===== src/rtl/brlite_svc_queue.sv =====
// BrLite service receive queue: router req/ack in, FIFO, NI rx/ack out.
// Ports: clk_i, rst_ni, rtr_req_i/rtr_ack_o/rtr_data_i (router side),
//   svc_rx_o/svc_ack_i/svc_data_o (NI side), full_o, discard_cnt_o.
package brlite_pkg;

    typedef struct packed {
        logic [7:0]  ksvc;
        logic [15:0] seq_source;
        logic [15:0] producer;
        logic [31:0] payload;
    } brlite_svc_t;

endpackage

module brlite_svc_queue
    import brlite_pkg::*;
#(
    parameter int          BUFFER_SIZE  = 8,
    parameter logic [15:0] ADDRESS      = 16'b0,
    parameter int          DISCARD_SELF = 1
) (
    input  logic        clk_i,
    input  logic        rst_ni,
    input  logic        rtr_req_i,
    output logic        rtr_ack_o,
    input  brlite_svc_t rtr_data_i,
    output logic        svc_rx_o,
    input  logic        svc_ack_i,
    output brlite_svc_t svc_data_o,
    output logic        full_o,
    output logic [15:0] discard_cnt_o
);

    localparam int PW = $clog2(BUFFER_SIZE);
    localparam int CW = PW + 1;

    typedef enum logic {
        S_IDLE,
        S_ACK
    } state_t;

    state_t state_q, state_d;

    brlite_svc_t mem [BUFFER_SIZE];

    logic [PW-1:0] wr_ptr_q;
    logic [PW-1:0] rd_ptr_q;
    logic [CW-1:0] count_q;
    logic [15:0]   disc_q;

    logic is_self;
    logic wr_en;
    logic disc_en;
    logic pop;

    assign is_self = (DISCARD_SELF != 0)
                   && (rtr_data_i.seq_source == ADDRESS);

    assign full_o        = (count_q == CW'(BUFFER_SIZE));
    assign svc_rx_o      = (count_q != '0);
    assign svc_data_o    = mem[rd_ptr_q];
    assign rtr_ack_o     = (state_q == S_ACK);
    assign discard_cnt_o = disc_q;
    assign pop           = svc_ack_i && svc_rx_o;

    // full_o is the registered count, so a pop in the same cycle
    // does not open a slot for the incoming message until next cycle.
    always_comb begin
        state_d = state_q;
        wr_en   = 1'b0;
        disc_en = 1'b0;
        unique case (state_q)
            S_IDLE: begin
                if (rtr_req_i) begin
                    if (is_self) begin
                        disc_en = 1'b1;
                        state_d = S_ACK;
                    end else if (!full_o) begin
                        wr_en   = 1'b1;
                        state_d = S_ACK;
                    end
                end
            end
            S_ACK: begin
                state_d = S_IDLE;
            end
            default: begin
                state_d = S_IDLE;
            end
        endcase
    end

    always_ff @(posedge clk_i or negedge rst_ni) begin
        if (!rst_ni) begin
            state_q <= S_IDLE;
        end else begin
            state_q <= state_d;
        end
    end

    always_ff @(posedge clk_i) begin
        if (wr_en) begin
            mem[wr_ptr_q] <= rtr_data_i;
        end
    end

    always_ff @(posedge clk_i or negedge rst_ni) begin
        if (!rst_ni) begin
            wr_ptr_q <= '0;
            rd_ptr_q <= '0;
            count_q  <= '0;
        end else begin
            if (wr_en) begin
                wr_ptr_q <= wr_ptr_q + PW'(1);
            end
            if (pop) begin
                rd_ptr_q <= rd_ptr_q + PW'(1);
            end
            unique case ({wr_en, pop})
                2'b10:   count_q <= count_q + CW'(1);
                2'b01:   count_q <= count_q - CW'(1);
                default: count_q <= count_q;
            endcase
        end
    end

    always_ff @(posedge clk_i or negedge rst_ni) begin
        if (!rst_ni) begin
            disc_q <= '0;
        end else if (disc_en && (disc_q != 16'hFFFF)) begin
            disc_q <= disc_q + 16'd1;
        end
    end

endmodule


===== config.mk =====
export PLATFORM = asap7
export DESIGN_NAME = brlite_svc_queue
export DESIGN_NICKNAME = d
export VERILOG_FILES = /design/src/rtl/brlite_svc_queue.sv
export SDC_FILE = /design/constraint.sdc
export NUM_CORES = 1
export LEC_CHECK = 0
export BUFFER_PORTS_ARGS = -buffer_cell BUFx2_ASAP7_75t_R
export CAP_MARGIN = 10
export CELL_PAD_IN_SITES_DETAIL_PLACEMENT = 0
export CELL_PAD_IN_SITES_GLOBAL_PLACEMENT = 1
export CORE_MARGIN = 2
export CORE_UTILIZATION = 44
export CORNER = WC
export CTS_CLUSTER_DIAMETER = 5
export CTS_CLUSTER_SIZE = 14
export DETAILED_ROUTE_END_ITERATION = 12
export GPL_TIMING_DRIVEN = 0
export PLACE_DENSITY = 0.82
export SLEW_MARGIN = 20
export SYNTH_ARGS = -nofsm -noshare
export SYNTH_HDL_FRONTEND = slang
export SYNTH_SLANG_ARGS = --single-unit
export TNS_END_PERCENT = 20

===== constraint.sdc =====
# times in ps, capacitances in fF
create_clock -name clk_i -period 470 [get_ports clk_i]
set_clock_uncertainty 20 [all_clocks]
set_input_delay 47 -clock clk_i [delete_from_list [all_inputs] [get_ports clk_i]]
set_output_delay 47 -clock clk_i [all_outputs]
set_load 2 [all_outputs]

==> impl_metrics.tcl, run 1 <==
set metrics [dict create \
    critPathArrivalTime_ps 560 \
    syn2layout_area_growth_pct 26.5 \
    wl_um 10600 \
    die_w_um 34.2 \
    clk_latency_ps 151 \
    grt_start_max_net_pins 28 \
    whs_ps 7.03 \
    r2r-start "count_q[2]$_DFFE_PN0P_" \
    drive_gt1_share_pct 34.2 \
    place.port_buffers 150 \
    start_util_pct 44.5 \
    drc 0 \
    grt_util_m4_pct 2.71 \
    num_vias 29700 \
    root_buffer "BUFx8" \
    cts_tree "built" \
    p_sw_share_pct 31.8 \
    post-route-period-util_pct 133 \
    holdPathStages 5 \
    ir_drop_mv 5.61 \
    slew_headroom_pct 38.0 \
    end_kind "output port" \
    hpwlAfterDp_um 6970 \
    slew_violations 0 \
    max_freq_mhz 1590 \
    status "complete, but fails checks" \
    r2r_slack_ps -66 \
    synth_area_leaders "DFFHQNx1 (42%), AO21x1 (13%), NOR2x1 (13%)" \
    diodes 0 \
    dr.pass1.iters 4 \
    power.internal_mw 5.84 \
    clk_path_buf_depth 3 \
    r2r_cells 12 \
    min-delay-start "rtr_data_i[37]" \
    clk_pin_slew_ps 18 \
    fin_ws_ps -157 \
    ios 167 \
    yosysWarnings 1 \
    grt_util_m2_pct 24.5 \
    grt_util_all_layers_pct 10.2 \
    clock_power_share_pct 23.1 \
    rows 111 \
    synth-seq-cells 603 \
    overflow 0 \
    worstSetupPathType "flip-flop to output port" \
    whs_endpoint "mem[7][37]$_DFFE_PP_" \
    drv_cap 0 \
    drt-vias-per-instance 7.35 \
    finalNetCount 3768 \
    coreArea_um2 903 \
    die_y_um 34.2 \
    clock_sinks 603 \
    syn_area_per_cell_um2 0.128 \
    drtAntennaViolNets 0 \
    powerDensity_nw_per_um2 16900 \
    wl_per_cell_um 2.63 \
    violations "setup timing" \
    grt_pass1_wl_um 15200 \
    grt_pass1_vias 26000 \
    leakage_nw 6610 \
    period_needed_ps 627 \
    die_area_um2 1170 \
    required_ps 403 \
    setup_violations 648 \
    hold_path_class "input pin to flip-flop" \
    synth_area_um2 402 \
    drt_iter0_markers 597 \
    crit_fanout 8 \
    cp-start-kind "flip-flop" \
    numCtsBuffers 89 \
    finalPower_mw 8.57 \
    syn-instance-count 3140 \
    dp_slack_ps -167 \
    grtUsagem3_pct 20.7 \
    hold_violations 0 \
    synth_seq_area_share_pct 44.3 \
    synth_top_area_share_pct 41.8 \
    netSwitchingPower_mw 2.73 \
    htreeDepth 3 \
    ys_types 31 \
    timing.rr.end "mem[6][69]$_DFFE_PP_" \
    rsz0062_at_grt "true" \
    globalplace.congestion 0.568 \
    busiest_layer "M2" \
    yosysTopAreaCell "DFFHQNx1" \
    p_seq_share_pct 32.8 \
    worstMarginPinSlew_ps 198 \
    combPwrFrac_pct 44.1 \
]
## flip-flops by register name, summed over array words and instances, names as in the netlist
name           count
count_q            4
discard_cnt_o     16
mem              576
rd_ptr_q           3
rtr_ack_o          1
wr_ptr_q           3
## routing by layer
| layer | vias to the layer above | wire length, µm | part of all wire, % |
|---|---|---|---|
| M7 | - | 0 | 0 |
| M6 | 0 | 2 | 0.019 |
| M5 | 2 | 254 | 2.4 |
| M4 | 223 | 1040 | 9.7 |
| M3 | 1729 | 5110 | 48 |
| M2 | 16300 | 4240 | 40 |
| M1 | 11400 | - | - |
## cell usage in the layout (no fill, tap or decap), types with 3 or more instances in the layout
| cell | netlist | final |
|---|---|---|
| XNOR2x2 | 14 | 14 |
| OA211x2 | 216 | 216 |
| OR5x1 | 4 | 4 |
| BUFx10 | 0 | 11 |
| AND5x2 | 0 | 4 |
| BUFx24 | 0 | 12 |
| BUFx4f | 6 | 41 |
| AND2x2 | 5 | 5 |
| OA21x2 | 75 | 75 |
| AND5x1 | 7 | 3 |
| NOR2x2 | 0 | 7 |
| AO21x2 | 30 | 30 |
| NAND2x1 | 220 | 217 |
| BUFx16f | 0 | 83 |
| INVx3 | 0 | 11 |
| INVx5 | 0 | 17 |
| CKINVDCx5p33 | 0 | 3 |
| OR3x1 | 81 | 81 |
| OAI21x1 | 78 | 78 |
| NAND2x2 | 0 | 3 |
| INVx1 | 246 | 243 |
| CKINVDCx8 | 0 | 3 |
| BUFx12f | 8 | 83 |
| OR4x1 | 11 | 11 |
| OR2x2 | 74 | 74 |
| TIEHIx1 | 1 | 27 |
| AO21x1 | 619 | 619 |
| AOI21x1 | 4 | 4 |
| BUFx3 | 71 | 66 |
| DFFASRHQNx1 | 27 | 27 |
| BUFx8 | 0 | 10 |
| NOR2x1 | 580 | 573 |
| XNOR2x1 | 3 | 3 |
| BUFx2 | 157 | 409 |
| DFFHQNx1 | 576 | 576 |
| BUFx6f | 16 | 100 |
| INVx6 | 0 | 5 |
| AND4x1 | 4 | 4 |
## power by group through the flow
stage	Clock, mW	Combinational [mW]	Sequential (mW)
floorplan	0	2.75	2.80
global placement	0	3.34	2.83
detailed placement	0	3.36	2.83
CTS	1.99	3.59	2.81
global route	2.04	3.95	2.85
finish	1.98	3.78	2.81
## logic make-up after synthesis
logic type / synth area share (%)
xor gates and xnor gates: 0.689
DFF: 44.3
adders and majority gates: 0.0508
buffers and inverters: 8.35
AOI/OAI and AO/OA: 24.9
other: 0.0109
and+or+nand+nor: 21.7
## worst max-delay path, stage by stage, from the launching register on
cell	delay (ps)
DFFASRHQNx1	85
BUFx6f	46
BUFx12f	42
BUFx12f	33
NAND2x1	13
OA211x2	53
OR3x1	54
OA21x2	39
BUFx6f	30
## cells in the mapped netlist
library cell,number
AND2x2,5
AND3x1,3
AND4x1,4
AND5x1,7
AO21x1,619
AO21x2,30
AO221x1,1
AOI211x1,1
AOI21x1,4
BUFx12f,8
BUFx2,157
BUFx3,71
BUFx4f,6
BUFx6f,16
DFFASRHQNx1,27
DFFHQNx1,576
FAx1,1
INVx1,246
NAND2x1,220
NOR2x1,580
NOR3x1,1
OA211x2,216
OA21x2,75
OAI21x1,78
OR2x2,74
OR3x1,81
OR4x1,11
OR5x1,4
TIEHIx1,1
XNOR2x1,3
XNOR2x2,14
## stage by stage
stage / instances / util (%) / cell area (µm²) / TNS (ps)
2_1_floorplan: 3166 / - / 405 / -117
3_3_place_gp: 3594 / 46.9 / 424 / -45903
3_5_place_dp: 3594 / 46.9 / 424 / -46122
4_1_cts: 3997 / 54.4 / 491 / -43956
5_1_grt: 4043 / 56.3 / 508 / -37614
6_report: 4043 / 56.3 / 508 / -28674
## worst max-delay path by stage
stage / from / endpoint / slack [ps] / cells after the start
after floorplan: rtr_data_i[60] / count_q[2]$_DFFE_PN0P_ / -29 / 10
after global placement: rd_ptr_q[1]$_DFFE_PN0P_ / svc_data_o[43] / -167 / 8
after detailed placement: rd_ptr_q[1]$_DFFE_PN0P_ / svc_data_o[43] / -167 / 8
after CTS: rd_ptr_q[1]$_DFFE_PN0P_ / svc_data_o[69] / -157 / 8
after global routing: rd_ptr_q[0]$_DFFE_PN0P_ / svc_data_o[44] / -172 / 8
final: rd_ptr_q[1]$_DFFE_PN0P_ / svc_data_o[41] / -157 / 8
## what timing repair did
item                       CTS  global route
setup buffers                4            24
resized for setup          247           264
gates cloned                 4            21
hold endpoints to repair   604             2
hold buffers               230             1
setup endpoints to repair  659           665
pin swaps                    7             9
## layout make-up
class	count	area [µm²]
Sequential cell	603	178
Tie cell	27	1.18
Clock inverter	40	5.74
Multi-Input combinational cell	2032	191
Inverter	246	10.9
Fill cell	4644	395
Clock buffer	125	36.7
Tap cell	278	8.11
Timing Repair Buffer	434	38.4
Buffer	258	37.7
Note: power is estimated with default switching activity, not from simulation.
==> run 2, diff against run 1 <==
--- a/config.mk
+++ b/config.mk
@@ -10,5 +10,5 @@
 export CELL_PAD_IN_SITES_DETAIL_PLACEMENT = 0
 export CELL_PAD_IN_SITES_GLOBAL_PLACEMENT = 1
-export CORE_MARGIN = 2
+export CORE_MARGIN = 1
 export CORE_UTILIZATION = 44
 export CORNER = WC
==> constraint.sdc (replaced) <==
# times in ps, capacitances in fF
create_clock -name clk_i -period 470 [get_ports clk_i]
set_clock_uncertainty 20 [all_clocks]
set_input_delay 94 -clock clk_i [delete_from_list [all_inputs] [get_ports clk_i]]
set_output_delay 94 -clock clk_i [all_outputs]
set_load 2 [all_outputs]
==> run 2 against run 1 <==
Compared with the run above: cell count decreased by 2.0%; critical path depth unchanged; via count decreased by 0.16%; largest cell class unchanged; the run still ends with setup timing unresolved; non-clock buffer count decreased by 75.
==> impl_metrics.tcl, run 2 (same netlist as run 1, synthesis figures left out) <==
set metrics [dict create \
    required_ps 356 \
    clk_path_buf_depth 3 \
    grt_util_all_layers_pct 11.9 \
    slew_headroom_pct 35.6 \
    grt_start_max_net_pins 28 \
    layout_commonest_cell "AO21x1" \
    crit_chain "BUFx6f > BUFx12f > BUFx12f > NAND2x1 > OA211x2 > OR3x1 > OA21x2 > BUFx6f" \
    overflow 0 \
    drtAntennaViolNets 0 \
    leakage_nw 6240 \
    numCtsBuffers 89 \
    clk_pin_slew_ps 17 \
    place.port_buffers 150 \
    dr_wl_m3_um 4990 \
    dr.pass1.iters 4 \
    cts_tree "built" \
    slowest_delay_ps 85 \
    num_vias 29700 \
    max_freq_mhz 1480 \
    largest_reg_flops 576 \
    rsz0062_at_grt "true" \
    crit_fanout 10 \
    end_kind "output port" \
    htreeDepth 3 \
    ios 167 \
    fin_ws_ps -206 \
    ir_drop_mv 6.44 \
    dp_slack_ps -228 \
    die_area_um2 1040 \
    clk_latency_ps 150 \
    die_y_um 32.2 \
    powerDensity_nw_per_um2 16800 \
    setup_violations 647 \
    cp-start-kind "flip-flop" \
    syn2layout_area_growth_pct 22.7 \
    drt-m2-wl_um 4140 \
    grt_pass1_wl_um 15300 \
    worstMarginPinSlew_ps 206 \
    drive_gt1_share_pct 32.7 \
    drv_cap 0 \
    grt_pass1_vias 26300 \
    clock_sinks 603 \
    rows 111 \
    finalNetCount 3693 \
    globalplace.congestion 0.574 \
    critPathArrivalTime_ps 562 \
    hpwlAfterDp_um 6800 \
    hold_path_class "input pin to flip-flop" \
    die_w_um 32.2 \
    hold_violations 0 \
    wl_per_cell_um 2.65 \
    start_util_pct 44.4 \
    drc 0 \
    worstSetupPathType "flip-flop to output port" \
    finalPower_mw 8.27 \
    slew_violations 0 \
    period_needed_ps 676 \
    post-route-period-util_pct 144 \
    diodes 0 \
    wl_um 10500 \
    wl_m4_um 1130 \
    violations "setup timing" \
    status "complete, but fails checks" \
    largest-register "mem" \
    root_buffer "BUFx8" \
    drt-vias-per-instance 7.48 \
    slowest_stage "DFFASRHQNx1" \
    drt_iter0_markers 586 \
    coreArea_um2 905 \
    mostFrequentLayoutCells "AO21x1 (619), DFFHQNx1 (576), NOR2x1 (572), BUFx2 (384), INVx1 (243)" \
]
## run 2: through the flow
stage | cells | setup TNS (ps) | hold WS, ps | instance area (µm²) | util [%]
after floorplan | 3166 | -13473 | 45.8 | 406 | -
after global placement | 3594 | -69214 | 69.9 | 425 | 47.0
after detailed placement | 3594 | -68803 | 70.6 | 425 | 47.0
after CTS | 3957 | -34819 | 0.0520 | 491 | 54.3
after global routing | 3963 | -43116 | 0.0667 | 493 | 54.5
final | 3963 | -37371 | 7.08 | 493 | 54.5
## run 2: final cells by class
type                            count  area [µm²]
Fill cell                        4628         411
Multi-Input combinational cell   2032         191
Tap cell                          278        8.11
Sequential cell                   603         178
Clock buffer                      119        32.2
Timing Repair Buffer              359        30.4
Buffer                            258        34.8
Tie cell                           27        1.18
Inverter                          246        10.9
Clock inverter                     41        6.71
## run 2: metal layers
layer | global-route usage (%) | up-vias | part of all wire (%)
M5 | 2.29 | 4 | 2.5
M3 | 23.9 | 1751 | 47
M2 | 29.0 | 16400 | 39
M6 | 0 | 0 | 0.019
M7 | 0 | - | 0
M4 | 3.01 | 230 | 11
M1 | - | 11300 | -
## run 2: worst paths after layout
kind / from / to / slack, ps / cells past startpoint
setup / recovery: rd_ptr_q[1]$_DFFE_PN0P_ / svc_data_o[67] / -206 / 8
hold / removal: rtr_data_i[2] / mem[1][2]$_DFFE_PP_ / 7 / 3
setup reg to reg: count_q[2]$_DFFE_PN0P_ / mem[4][11]$_DFFE_PP_ / -83 / 7
hold reg to reg: discard_cnt_o[15]$_DFFE_PN0P_ / discard_cnt_o[15]$_DFFE_PN0P_ / 73 / 1
max in group asynchronous: rst_ni / rd_ptr_q[0]$_DFFE_PN0P_ / 362 / 3
min in group asynchronous: rst_ni / discard_cnt_o[6]$_DFFE_PN0P_ / 8 / 3
## run 2: what timing repair did
action,CTS,global route
hold endpoints to repair,604,15
hold buffers,168,6
resized for setup,304,57
cloned,18,0
endpoints found under the setup margin,663,663
pin swaps,21,5
setup buffers,17,0
## run 2: critical path: cells and delay by family, from the launching register on
family,cells,cell delay (ps)
compound gates,2,90
simple gates,2,75
flops,1,85
buf+inv,4,147
## run 2: report_power, final
group	internal [mW]	total [mW]	switching, mW
logic	2.05	3.65	1.60
registers	2.35	2.81	0.456
clock network	1.17	1.80	0.633
total	5.57	8.27	2.69
==> run 3, diff against run 2 <==
==> constraint.sdc (replaced) <==
# times in ps, capacitances in fF
create_clock -name clk_i -period 470 [get_ports clk_i]
set_clock_uncertainty 20 [all_clocks]
set_input_delay 141 -clock clk_i [delete_from_list [all_inputs] [get_ports clk_i]]
set_output_delay 141 -clock clk_i [all_outputs]
set_load 2 [all_outputs]
==> run 3 against run 2 <==
Compared with the run above: the run still ends with setup timing unresolved; largest cell class unchanged; sequential share of layout area is 0.77 points higher; cell count is 4.1% lower; fmax is 6.2% lower; critical path type unchanged; critical path depth stayed put; sequential power hardly changed; worst hold slack better by 6.3 ps.
==> impl_metrics.tcl, run 3 (same netlist as run 1, synthesis figures left out) <==
set metrics [dict create \
    drtAntennaViolNets 0 \
    required_ps 309 \
    ir_drop_mv 5.66 \
    clk_path_buf_depth 3 \
    critPathArrivalTime_ps 560 \
    grt_pass1_vias 25200 \
    powerDensity_nw_per_um2 17400 \
    finalPower_mw 8.40 \
    fin_ws_ps -251 \
    dr.pass1.iters 4 \
    place.port_buffers 150 \
    drt-m2-wl_um 4050 \
    coreArea_um2 905 \
    drt-vias-per-instance 7.50 \
    die_area_um2 1040 \
    whs_ps 13.4 \
    end_kind "output port" \
    globalplace.congestion 0.575 \
    period_needed_ps 721 \
    post-route-period-util_pct 153 \
    drv_cap 0 \
    r2r_cells 8 \
    wl_per_cell_um 2.64 \
    ios 167 \
    drive_gt1_share_pct 29.3 \
    dr_wl_m3_um 4760 \
    slew_violations 0 \
    setup_tns_ps -45260 \
    diodes 0 \
    numCtsBuffers 90 \
    rsz0062_at_grt "true" \
    stdcell_count 3802 \
    rows 111 \
    setup_violations 679 \
    syn2layout_area_growth_pct 20.2 \
    start_util_pct 44.4 \
    wl_um 10000 \
    drt_iter0_markers 510 \
    leakage_nw 5970 \
    overflow 0 \
    root_buffer "BUFx8" \
    clock_sinks 603 \
    largest_reg_flops 576 \
    hold_path_class "input pin to flip-flop" \
    drc 0 \
    die_y_um 32.2 \
    violations "setup timing" \
    slew_headroom_pct 37.0 \
    mostFrequentLayoutCells "AO21x1 (619), NOR2x1 (580), DFFHQNx1 (576), INVx1 (243), BUFx2 (235)" \
    nFillCells 4705 \
    finalNetCount 3524 \
    cp-start-kind "flip-flop" \
    htreeDepth 3 \
    wl_m4_um 979 \
    worstSetupPathType "flip-flop to output port" \
    max_freq_mhz 1390 \
    status "complete, but fails checks" \
    grt_pass1_wl_um 14600 \
    layout_commonest_cell "AO21x1" \
    num_vias 28500 \
    clk_pin_slew_ps 19 \
    place_inst 3594 \
    dp_slack_ps -278 \
    worstMarginPinSlew_ps 202 \
    grt_util_all_layers_pct 11.4 \
    clk_latency_ps 158 \
    crit_fanout 9 \
    die_w_um 32.2 \
    hpwlAfterDp_um 6790 \
    grt_start_max_net_pins 28 \
    hold_violations 0 \
    largest-register "mem" \
    holdPathStages 3 \
    cts_tree "built" \
]
run 3: worst paths after layout:
path / startpoint / endpoint / slack (ps)
max: rd_ptr_q[1]$_DFFE_PN0P_ / svc_data_o[1] / -251
min reg2reg: discard_cnt_o[15]$_DFFE_PN0P_ / discard_cnt_o[15]$_DFFE_PN0P_ / 71
max in group asynchronous: rst_ni / rd_ptr_q[1]$_DFFE_PN0P_ / 344
max reg2reg: count_q[1]$_DFFE_PN0P_ / mem[1][33]$_DFFE_PP_ / -85
min: svc_ack_i / count_q[3]$_DFFE_PN0P_ / 13
min in group asynchronous: rst_ni / discard_cnt_o[6]$_DFFE_PN0P_ / 26
run 3: power by group:
group	switching (mW)	internal [mW]	leakage, nW	total (mW)
combinational	1.58	2.02	3260	3.61
clock	0.667	1.32	869	1.99
sequential	0.453	2.35	1840	2.81
run 3: stage by stage:
step	util (%)	area, µm²
global route	53.4	483
detailed placement	47.0	425
floorplan	-	406
global placement	47.0	425
CTS	53.0	479
finish	53.4	483
run 3: area by class of cell:
type,count,area (µm²),area share (%)
plain buffers,257,33.9,7.01
well taps,278,8.11,1.68
tie cells,27,1.18,0.245
clock inverters,42,8.81,1.82
flip-flops and latches,603,178,36.9
repair buffers,190,16.1,3.33
multi-input cells,2032,190,39.4
inverters,246,10.9,2.25
clock buffers,127,35.7,7.40
run 3: metal layers:
metal  GRT usage (%)  part of all wire, %  vias up
M1                 -                    -    11000
M2              27.8                   40    15800
M3              22.6                   47     1557
M4              3.00                  9.8      204
M5              2.08                  2.4        2
M6                 0                    0        0
M7                 0                    0        -
run 3: worst max-delay path, stage by stage, from the launching register on:
cell and delay (ps):
DFFASRHQNx1 84, BUFx6f 49, BUFx12f 42, BUFx6f 34
NAND2x1 15, OA211x2 56, AO21x1 35, OA21x2 43
BUFx2 38
run 3: timing repair:
item                       in CTS  in global routing
gates cloned                    7                  0
pin swaps                      14                  6
hold endpoints to repair       99                 18
setup endpoints to repair     679                682
gates resized for setup       235                 73
setup buffers                   5                  0
hold buffers                   19                  9
